### config.mk
export PLATFORM = asap7
export DESIGN_NAME = crc8_frame_ctrl
export DESIGN_NICKNAME = d
export VERILOG_FILES = /design/src/rtl/crc8_frame_ctrl.sv
export SDC_FILE = /design/constraint.sdc
export NUM_CORES = 1
export LEC_CHECK = 0
export BUFFER_PORTS_ARGS = -buffer_cell BUFx3_ASAP7_75t_R
export CAP_MARGIN = 10
export CORE_UTILIZATION = 35
export CORNER = TC
export CTS_BUF_LIST = BUFx16f_ASAP7_75t_R
export CTS_CLUSTER_DIAMETER = 40
export DETAILED_ROUTE_END_ITERATION = 6
export PLACE_DENSITY = 0.58
export SYNTH_ARGS = -nofsm -noshare
export SYNTH_HDL_FRONTEND = slang
export SYNTH_SLANG_ARGS = --single-unit
export TNS_END_PERCENT = 10
### constraint.sdc
# times in ps, capacitances in fF
create_clock -name clk -period 290 [get_ports clk]
set_input_delay 58 -clock clk [delete_from_list [all_inputs] [get_ports clk]]
set_output_delay 58 -clock clk [all_outputs]
set_load 0.5 [all_outputs]
### src/rtl/crc8_frame_ctrl.sv
// Transmit framing controller: forwards payload bytes and appends the CRC-8
// trailer produced by the external engine. Overlong frames are cut at MAX_LEN.
module crc8_frame_ctrl #(
    parameter int MAX_LEN = 64,
    parameter int CNT_W   = 16
) (
    input  logic             clk,
    input  logic             reset_n,
    input  logic [7:0]       in_data,
    input  logic             in_valid,
    input  logic             in_last,
    output logic             in_ready,
    output logic [7:0]       out_data,
    output logic             out_valid,
    output logic             out_last,
    input  logic             out_ready,
    output logic             crc_init,
    output logic             crc_data_valid,
    output logic [7:0]       crc_data,
    input  logic [7:0]       crc_in,
    output logic             busy,
    output logic             frame_err,
    output logic [CNT_W-1:0] frame_count
);

    typedef enum logic [2:0] {
        S_IDLE, S_INIT, S_DATA, S_DROP, S_CRC, S_TAIL
    } state_t;

    localparam logic [7:0] MaxB = 8'(MAX_LEN);

    state_t           state_q, state_d;
    logic [7:0]       cnt_q, cnt_d;
    logic             ov_q, ov_d;
    logic [7:0]       od_q, od_d;
    logic             ol_q, ol_d;
    logic             err_q, err_d;
    logic [CNT_W-1:0] fcnt_q, fcnt_d;
    logic             slot_free;

    assign slot_free   = !ov_q || out_ready;
    assign crc_data    = in_data;
    assign out_valid   = ov_q;
    assign out_data    = od_q;
    assign out_last    = ol_q;
    assign frame_err   = err_q;
    assign frame_count = fcnt_q;
    assign busy        = (state_q != S_IDLE);

    always_comb begin
        state_d        = state_q;
        cnt_d          = cnt_q;
        ov_d           = ov_q && !out_ready;
        od_d           = od_q;
        ol_d           = ol_q;
        err_d          = 1'b0;
        fcnt_d         = fcnt_q;
        in_ready       = 1'b0;
        crc_init       = 1'b0;
        crc_data_valid = 1'b0;
        unique case (state_q)
            S_IDLE: begin
                if (in_valid) state_d = S_INIT;
            end
            S_INIT: begin
                crc_init = 1'b1;
                cnt_d    = '0;
                state_d  = S_DATA;
            end
            S_DATA: begin
                in_ready = slot_free;
                if (in_valid && slot_free) begin
                    crc_data_valid = 1'b1;
                    ov_d  = 1'b1;
                    od_d  = in_data;
                    ol_d  = 1'b0;
                    cnt_d = cnt_q + 8'd1;
                    if (in_last) begin
                        state_d = S_CRC;
                    end else if (cnt_d == MaxB) begin
                        err_d   = 1'b1;
                        state_d = S_DROP;
                    end
                end
            end
            // Excess bytes are swallowed so the source can finish its frame.
            S_DROP: begin
                in_ready = 1'b1;
                if (in_valid && in_last) state_d = S_CRC;
            end
            S_CRC: begin
                if (slot_free) begin
                    ov_d    = 1'b1;
                    od_d    = crc_in;
                    ol_d    = 1'b1;
                    state_d = S_TAIL;
                end
            end
            S_TAIL: begin
                if (ov_q && out_ready) begin
                    fcnt_d  = fcnt_q + 1'b1;
                    state_d = S_IDLE;
                end
            end
            default: state_d = S_IDLE;
        endcase
    end

    always_ff @(posedge clk or negedge reset_n) begin
        if (!reset_n) begin
            state_q <= S_IDLE;
            cnt_q   <= '0;
            ov_q    <= 1'b0;
            od_q    <= '0;
            ol_q    <= 1'b0;
            err_q   <= 1'b0;
            fcnt_q  <= '0;
        end else begin
            state_q <= state_d;
            cnt_q   <= cnt_d;
            ov_q    <= ov_d;
            od_q    <= od_d;
            ol_q    <= ol_d;
            err_q   <= err_d;
            fcnt_q  <= fcnt_d;
        end
    end

endmodule
==> results_dict.tcl, run 1 <==
set metrics [dict create \
    status "finished clean" \
    irDropWorstVdd_mv 4.77 \
    hp-class "in2async" \
    first_pass_iters 3 \
    crit-reg2reg-launch "state_q[2]" \
    worstSetupStartpointType "register" \
    yosysUniqueCellTypes 26 \
    cts_tree "built" \
    synth_area_leaders "DFFASRHQNx1 46%, INVx1 5.2%, XNOR2x2 4.6%" \
    p_per_area_nw_per_um2 17700 \
    worst_pin_slew_ps 115 \
    rsz0062_at_grt "yes" \
    ant_nets 0 \
    max_freq_mhz 3460 \
    fillers 476 \
    async_reset_ff_share_pct 100 \
    grtUsageTotal_pct 5.73 \
    final_hold_viol_count 0 \
    diodes 0 \
    power_uw 747 \
    min_period_ps 289 \
    area_growth_pct 35.5 \
    wl_m2_um 239 \
    yosys.area.top_type "DFFASRHQNx1" \
    io_buffer_count 59 \
    yosysMostFrequentCell "DFFASRHQNx1" \
    grt_pass1_vias 2259 \
    numCtsBuffers 5 \
    ys_seq_area_share_pct 46.2 \
    setup_violations 0 \
    die_area_um2 131 \
    drive_gt1_share_pct 41.1 \
    grt_first_pass_wirelength_um 1010 \
    wl_m4_um 41 \
    placed_cell_area_um2 40.3 \
    post-route-period-util_pct 99.6 \
    clockBufferDepth 2 \
    cts_sinks 38 \
    crit_path_end_kind "register" \
    p_leak_uw 0.0322 \
    relSlewSlack_pct 63.9 \
    crit_start "state_q[2]" \
    cap_viol_max_count 0 \
    netlist_area_um2 31.2 \
    tns_ps 0 \
    grt_util_m3_pct 11.3 \
    grtUsagem4_pct 1.86 \
    fin_area_um2 42.3 \
    fin_worst_skew_ps 2.84 \
    drc 0 \
    clkTransAtPathRegs_ps 11 \
    ys.flop_type "DFFASRHQNx1" \
    vias_per_cell 5.73 \
    synth_top_cells_by_count "38 x DFFASRHQNx1, 37 x INVx1, 16 x OR3x1, 15 x AO21x1, 15 x NAND2x1" \
    preCtsSetupSlack_ps 1.40 \
    wire_per_inst_um 1.48 \
    grt_busiest_layer "M2" \
    avgSynthCellArea_um2 0.136 \
    use_m2_pct 12.8 \
    required_ps 311 \
    drt_iter0_markers 44 \
    vias 2315 \
    grt.overflow.total 0 \
    hpwl_um 470 \
    yosys_warnings 1 \
    synth.top_cell.area_share_pct 46.2 \
    drv_slew 0 \
    rows 34 \
    routabilityCongestion 0.525 \
    htree_num_levels 2 \
    root_buffer "BUFx16f" \
    initial_utilization_pct 36.2 \
    die_h_um 11.4 \
    fin_nets 356 \
    die_w_um 11.4 \
    crit_type "reg2reg" \
    routed_wl_um 598 \
    route.m3.wl_um 281 \
    insertion_delay_ps 40 \
    grt_max_degree 39 \
    final_core_util_pct 49.0 \
    io_pins 60 \
    crit_path_max_fanout 4 \
    arrival_ps 310 \
    fin_ws_ps 1.07 \
    synthCells 229 \
    coreArea_um2 86.3 \
    ys_ff_latch 38 \
]
## sequential cells by signal, indices dropped and copies added (netlist names)
signal	count
out_last	1
frame_count	16
out_valid	1
frame_err	1
out_data	8
state_q	3
cnt_q	8
## final timing paths
check,cells after the start,endpoint,slack (ps)
min in group clk,3,frame_err,46
max in group asynchronous,1,frame_count[2],228
setup reg to reg,6,frame_count[13],1
hold reg to reg,1,frame_count[7],62
hold / removal,1,cnt_q[5],33
setup / recovery,6,frame_count[13],1
## layout make-up
type / count / area, um2 / area share, %
Clock buffer: 5 / 1.60 / 3.79
Clock inverter: 3 / 0.204 / 0.483
Inverter: 38 / 1.72 / 4.07
Multi-Input combinational cell: 135 / 13.7 / 32.3
Sequential cell: 38 / 14.4 / 34.1
Tap cell: 68 / 1.98 / 4.69
Tie cell: 38 / 1.66 / 3.93
Timing Repair Buffer: 79 / 7.03 / 16.6
## worst max-delay path, cell delays in order (launching register included)
cell	delay, ps
DFFASRHQNx1	63
OR4x1	42
OR5x1	50
OR4x1	51
BUFx3	29
OAI21x1	13
OA21x2	23
## cells by family (layout without fill, tap and decap cells)
logic type | Yosys count | in the layout | synth area share (%)
simple gates | 77 | 77 | 22.4
buf+inv | 55 | 125 | 9.86
compound gates | 47 | 47 | 15.6
flops | 38 | 38 | 46.2
xor+xnor | 11 | 11 | 5.75
other cells | 1 | 38 | 0.140
## power breakdown
group / internal (uW) / switching (uW)
Combinational: 192 / 151
Clock: 122 / 65.9
Sequential: 184 / 31.1
## per-layer routing
layer,share of wire [%],up-vias
M7,0,-
M6,0,0
M5,6.0,0
M4,6.9,42
M3,47,109
M2,40,1257
M1,-,907
## cells in the final DEF, fill, tap and decap left out, types with 3 or more instances in the layout
cell type	instances
OA211x2	4
INVx1	34
OAI21x1	11
XNOR2x2	9
OR4x1	6
DFFASRHQNx1	38
AO21x1	15
AND3x1	8
OR2x2	5
TIEHIx1	38
BUFx3	77
BUFx16f	5
AND4x1	3
NOR2x1	7
NAND2x1	15
AND2x2	13
OA21x2	14
OR3x1	16
INVx2	5
## timing repair
action                                  4_1_cts  5_1_grt
pin swaps                                     3        3
hold buffers                                  0        0
endpoints found under the setup margin        3        5
gates resized for setup                       2        2
setup buffers                                 1        0
## metrics by stage
| stage | cells | hold WS [ps] |
|---|---|---|
| finish | 404 | 32.7 |
| global route | 404 | 36.2 |
| CTS | 404 | 35.7 |
| detailed placement | 395 | 62.4 |
| global placement | 395 | 61.5 |
| floorplan | 266 | 36.8 |
Note: power is estimated with default switching activity, not from simulation.
==> inputs of run 2 (changes only) <==
- ABC_AREA: default -> 1
- CORE_ASPECT_RATIO: default -> 0.9
- PLACE_DENSITY: 0.58 -> 0.57
==> run 2 against run 1 <==
Net effect:
- sequential power shrank 10%
- non-clock buffer count shrank 9
- worst hold slack got worse by 3.8 ps
- final cell count increased by 5.4%
- die area is 9.6% higher
- maximum frequency is 3.2% higher
- setup slack better by 8.8 ps
- via count is 1.6% higher
- cell area grew 7.1%
- clock-buffer cell count is the same
- utilization fell by 1.9 points
- power decreased by 2.3%
==> results_dict.tcl, run 2 <==
set metrics [dict create \
    routabilityCongestion 0.511 \
    synth_top_cells_by_count "46 x INVx1, 38 x DFFASRHQNx1, 29 x NAND2x1, 23 x NOR2x1, 21 x OAI21x1" \
    insertion_delay_ps 41 \
    cap_viol_max_count 0 \
    synth_area_leaders "DFFASRHQNx1 41%, NAND2x1 7.3%, OAI21x1 7.0%" \
    drv_slew 0 \
    root_buffer "BUFx16f" \
    largest_register_ffs 16 \
    p_per_area_nw_per_um2 16100 \
    cts_sinks 38 \
    grt_max_degree 39 \
    final_hold_viol_count 0 \
    synth.top_cell.area_share_pct 41.4 \
    io_buffer_count 59 \
    die_h_um 11.5 \
    status "finished clean" \
    p_leak_uw 0.0360 \
    yosys.area.top_type "DFFASRHQNx1" \
    ys.flop_type "DFFASRHQNx1" \
    hpwl_um 503 \
    crit_path_max_fanout 5 \
    grt_first_pass_wirelength_um 1030 \
    required_ps 232 \
    die_w_um 12.5 \
    fin_nets 378 \
    vias_per_cell 5.52 \
    wire_per_inst_um 1.46 \
    area_growth_pct 29.9 \
    routed_wl_um 624 \
    crit-reg2reg-launch "state_q[0]" \
    drc 0 \
    max_freq_mhz 3570 \
    switching_share_pct 39.0 \
    yosysUniqueCellTypes 29 \
    post-route-period-util_pct 96.6 \
    whs_ps 28.9 \
    arrival_ps 222 \
    crit_path_end_kind "output port" \
    worstSetupStartpointType "register" \
    grt_pass1_vias 2306 \
    clkTransAtPathRegs_ps 11 \
    p_sw_uw 285 \
    initial_utilization_pct 36.2 \
    tns_ps 0 \
    worst_pin_slew_ps 127 \
    rr_endpoint "frame_count[13]" \
    worst_r2r_path_depth 8 \
    rows 34 \
    setup_violations 0 \
    r2r_setup_slack_ps 12 \
    ys_ff_latch 38 \
    synthCells 257 \
    async_reset_ff_share_pct 100 \
    layout_common_cells "67 x BUFx3, 46 x INVx1, 38 x DFFASRHQNx1, 38 x TIEHIx1, 29 x NAND2x1" \
    yosysMostFrequentCell "INVx1" \
    final_core_util_pct 47.1 \
    ant_nets 0 \
    numCtsBuffers 5 \
    hold_buffers 0 \
    coreArea_um2 96.2 \
    rsz0062_at_grt "no" \
    netlist_area_um2 34.8 \
    fin_area_um2 45.3 \
    combPwrFrac_pct 48.3 \
    crit_start "state_q[0]" \
    grt.overflow.total 0 \
    avgSynthCellArea_um2 0.136 \
    min_period_ps 280 \
    cp-endpoint "crc_init" \
    grtUsageTotal_pct 5.64 \
    io_pins 60 \
    drive_gt1_share_pct 33.2 \
    pwr-share-seq_pct 26.5 \
    clockBufferDepth 2 \
    htree_num_levels 2 \
    drt_iter0_markers 15 \
    first_pass_iters 3 \
    diodes 0 \
    placed_cell_area_um2 43.1 \
    p_clk_share_pct 25.3 \
    relSlewSlack_pct 60.3 \
    yosys_warnings 1 \
    die_area_um2 143 \
    final_common_cell "BUFx3" \
    ys_seq_area_share_pct 41.4 \
    irDropWorstVdd_mv 5.93 \
    cts_tree "built" \
    fin_worst_skew_ps 2.81 \
    crit_type "reg2out" \
    internal-power_uw 445 \
    power_uw 730 \
    hp-class "in2async" \
    vias 2351 \
]
-- run 2: changes by cell type after synthesis, moves of 9 or more --
cell,delta
XNOR2x2,-9
NAND3x1,+9
XOR2x2,+12
OAI21x1,+10
INVx1,+9
OA21x2,-9
AND2x2,-9
NAND2x1,+14
NOR2x1,+16
-- run 2: worst min path at each step --
stage | start | end | slack [ps]
finish | reset_n | out_data[3] | 29
global route | reset_n | out_data[3] | 30
CTS | reset_n | out_data[3] | 34
detailed placement | frame_count[9] | frame_count[9] | 59
global placement | cnt_q[3] | cnt_q[3] | 59
floorplan | reset_n | cnt_q[0] | 37
-- run 2: cell families after synthesis --
group,share of synthesized area (%)
xor+xnor,5.53
other cells,0.126
buf+inv,10.9
compound gates,15.2
simple gates,26.9
flops,41.4
-- run 2: final cells by class --
| cell class | count | area, um2 |
|---|---|---|
| fill | 519 | 50.9 |
| multi-input combinational | 151 | 16.7 |
| sequential | 38 | 14.4 |
| timing repair buffer | 70 | 6.30 |
| inverter | 53 | 2.49 |
| tap | 68 | 1.98 |
| tie | 38 | 1.66 |
| clock buffer | 5 | 1.60 |
| clock inverter | 3 | 0.160 |
-- run 2: metal layers --
metal / wire length (um) / vias up / global-route usage (%) / share of wire, %
M1: - / 945 / - / -
M2: 231 / 1261 / 12.1 / 37
M3: 297 / 100 / 10.4 / 48
M4: 46 / 45 / 2.17 / 7.4
M5: 48 / 0 / 3.28 / 7.7
M6: 0 / 0 / 0 / 0
M7: 0 / - / 0 / 0
-- run 2: through the flow --
stage | setup WS [ps] | std cells
final | 9.90 | 426
after CTS | 0.0259 | 426
after detailed placement | 6.41 | 416
after global routing | 2.47 | 426
after floorplan | 12.4 | 294
after global placement | 9.77 | 416
-- run 2: power groups by stage --
stage	clock (uW)	combinational (uW)	sequential, uW
after floorplan	0	265	199
after global placement	0	338	200
after detailed placement	0	340	201
after CTS	188	352	193
after global routing	194	374	195
final	184	352	193
-- run 2: critical path, stage by stage, from the launching register on --
cell and delay [ps]:
DFFASRHQNx1 83, INVx4 23, NAND2x2 20, NOR2x1 28
BUFx3 28
-- run 2: what timing repair did --
item	CTS	global route
setup buffers	2	0
gates cloned	0	0
gates resized for setup	0	4
setup endpoints to repair	3	2
pin swaps	1	1
==> inputs of run 3 (changes only) <==
- CORE_UTILIZATION: 35 -> 27
- PLACE_DENSITY: 0.57 -> 0.47
==> run 3 against run 2 <==
Net effect:
- sequential power about the same
- global-route usage decreased by 0.94 points
- combinational power increased by 3%
- worst hold slack improved by 6.0 ps
- non-clock buffer count increased by 8
- final cell count increased by 4.2%
- critical path type unchanged
- sequential share of layout area decreased by 0.70 points
- sequential cell count unchanged
- clock-buffer cell count unchanged
- die area increased by 24%
==> results_dict.tcl, run 3 (same netlist as run 2, synthesis figures left out) <==
set metrics [dict create \
    setup_violations 0 \
    io_buffer_count 59 \
    multi_input_area_um2 16.7 \
    die_area_um2 178 \
    rsz0062_at_grt "no" \
    required_ps 232 \
    final_hold_viol_count 0 \
    status "finished clean" \
    crit_path_end_kind "output port" \
    wl_m4_um 44 \
    grt_pass1_vias 2282 \
    crit-reg2reg-launch "state_q[0]" \
    crit_path_max_fanout 6 \
    layout_common_cells "75 x BUFx3, 46 x INVx1, 38 x DFFASRHQNx1, 38 x TIEHIx1, 29 x NAND2x1" \
    fin_ws_ps 12.5 \
    fin_nets 386 \
    cp_cell_sequence "BUFx6f > NAND2x2 > BUFx3 > INVx1 > NAND2x1 > BUFx3" \
    hp-class "in2async" \
    grt.overflow.total 0 \
    regArea_um2 14.4 \
    htree_num_levels 2 \
    numCtsBuffers 5 \
    grtUsagem4_pct 1.74 \
    final_common_cell "BUFx3" \
    io_pins 60 \
    die_w_um 14.0 \
    hpwl_um 501 \
    initial_utilization_pct 27.7 \
    combPwrFrac_pct 48.8 \
    grtUsageTotal_pct 4.70 \
    area_growth_pct 32.9 \
    fin_area_um2 46.3 \
    first_pass_iters 2 \
    wire_per_inst_um 1.47 \
    fin_worst_skew_ps 2.85 \
    largest_register_ffs 16 \
    cts_sinks 38 \
    diodes 0 \
    irDropWorstVdd_mv 4.10 \
    post-route-period-util_pct 95.7 \
    grt_busiest_layer "M2" \
    grt_first_pass_wirelength_um 1080 \
    max_freq_mhz 3600 \
    wl_m2_um 301 \
    route.m3.wl_um 281 \
    drt_iter0_markers 50 \
    placed_cell_area_um2 43.5 \
    cts_tree "built" \
    slowest_delay_ps 58 \
    root_buffer "BUFx16f" \
    crit_start "state_q[1]" \
    switching_share_pct 38.9 \
    clkTransAtPathRegs_ps 11 \
    crit_type "reg2out" \
    worst_r2r_path_depth 9 \
    p_per_area_nw_per_um2 16100 \
    ant_nets 0 \
    power_uw 743 \
    coreArea_um2 126 \
    die_h_um 12.8 \
    grt_max_degree 39 \
    worst_pin_slew_ps 118 \
    path_common_cell "BUFx3" \
    grt_util_m3_pct 8.35 \
    p_clk_share_pct 25.6 \
    p_leak_uw 0.0375 \
    vias 2349 \
    worstSetupStartpointType "register" \
    fillers 637 \
    cap_viol_max_count 0 \
    insertion_delay_ps 41 \
    clockBufferDepth 2 \
    drive_gt1_share_pct 34.7 \
    pwr-share-seq_pct 25.6 \
    routed_wl_um 654 \
    whs_ps 34.9 \
    rows 39 \
    preCtsSetupSlack_ps -0.207 \
    arrival_ps 219 \
    r2r_setup_slack_ps 14 \
    drc 0 \
    vias_per_cell 5.29 \
    rr_endpoint "frame_count[13]" \
    drv_slew 0 \
    routabilityCongestion 0.551 \
    hold_buffers 0 \
    p_sw_uw 289 \
    use_m2_pct 11.5 \
    cp_slowest_cell "DFFASRHQNx1" \
    internal-power_uw 454 \
    relSlewSlack_pct 63.3 \
    min_period_ps 277 \
]
run 3: cell types whose count changed in the layout (fill, tap and decap cells not counted), sizes merged:
cell,previous run,this run
BUF,75,83
run 3: critical path, delay by kind of cell, from the launching register on:
family                 cells  cell delay [ps]
buffers and inverters      4               88
AND/OR/NAND/NOR            2               31
flip-flops                 1               58
run 3: layer usage:
metal,vias up,share of wire [%]
M6,0,0
M5,0,4.0
M3,91,43
M1,961,-
M7,-,0
M2,1262,46
M4,35,6.7
run 3: layout make-up:
| class | count | area share [%] |
|---|---|---|
| repair buffers | 78 | 15.1 |
| inverters | 53 | 5.36 |
| tie cells | 38 | 3.59 |
| flip-flops and latches | 38 | 31.1 |
| well taps | 78 | 4.91 |
| clock buffers | 5 | 3.47 |
| multi-input cells | 151 | 36.0 |
| clock inverters | 3 | 0.441 |
run 3: power by group through the flow:
| stage | clock network [uW] | logic [uW] | registers [uW] |
|---|---|---|---|
| after detailed placement | 0 | 344 | 201 |
| after CTS | 194 | 367 | 190 |
| final | 190 | 363 | 190 |
| after floorplan | 0 | 265 | 199 |
| after global placement | 0 | 345 | 200 |
| after global routing | 199 | 385 | 192 |
run 3: worst max path at each step:
stage | to | slack [ps] | cells past startpoint
floorplan | frame_count[13] | 12 | 8
finish | busy | 13 | 6
global placement | frame_count[13] | 1 | 7
detailed placement | frame_count[13] | -0.2 | 7
CTS | frame_count[13] | 5 | 9
global route | busy | 0.2 | 6
run 3: stage by stage:
stage | utilization [%] | setup TNS [ps] | cells
after CTS | 36.4 | 0 | 439
after detailed placement | 34.6 | -0.207 | 427
after global placement | 34.6 | 0 | 427
after floorplan | - | 0 | 294
after global routing | 36.8 | 0 | 444
final | 36.8 | 0 | 444
run 3: what timing repair did:
action,CTS,global route
resized for setup,1,0
pin swaps,0,1
setup buffers,4,5
setup endpoints to repair,4,1
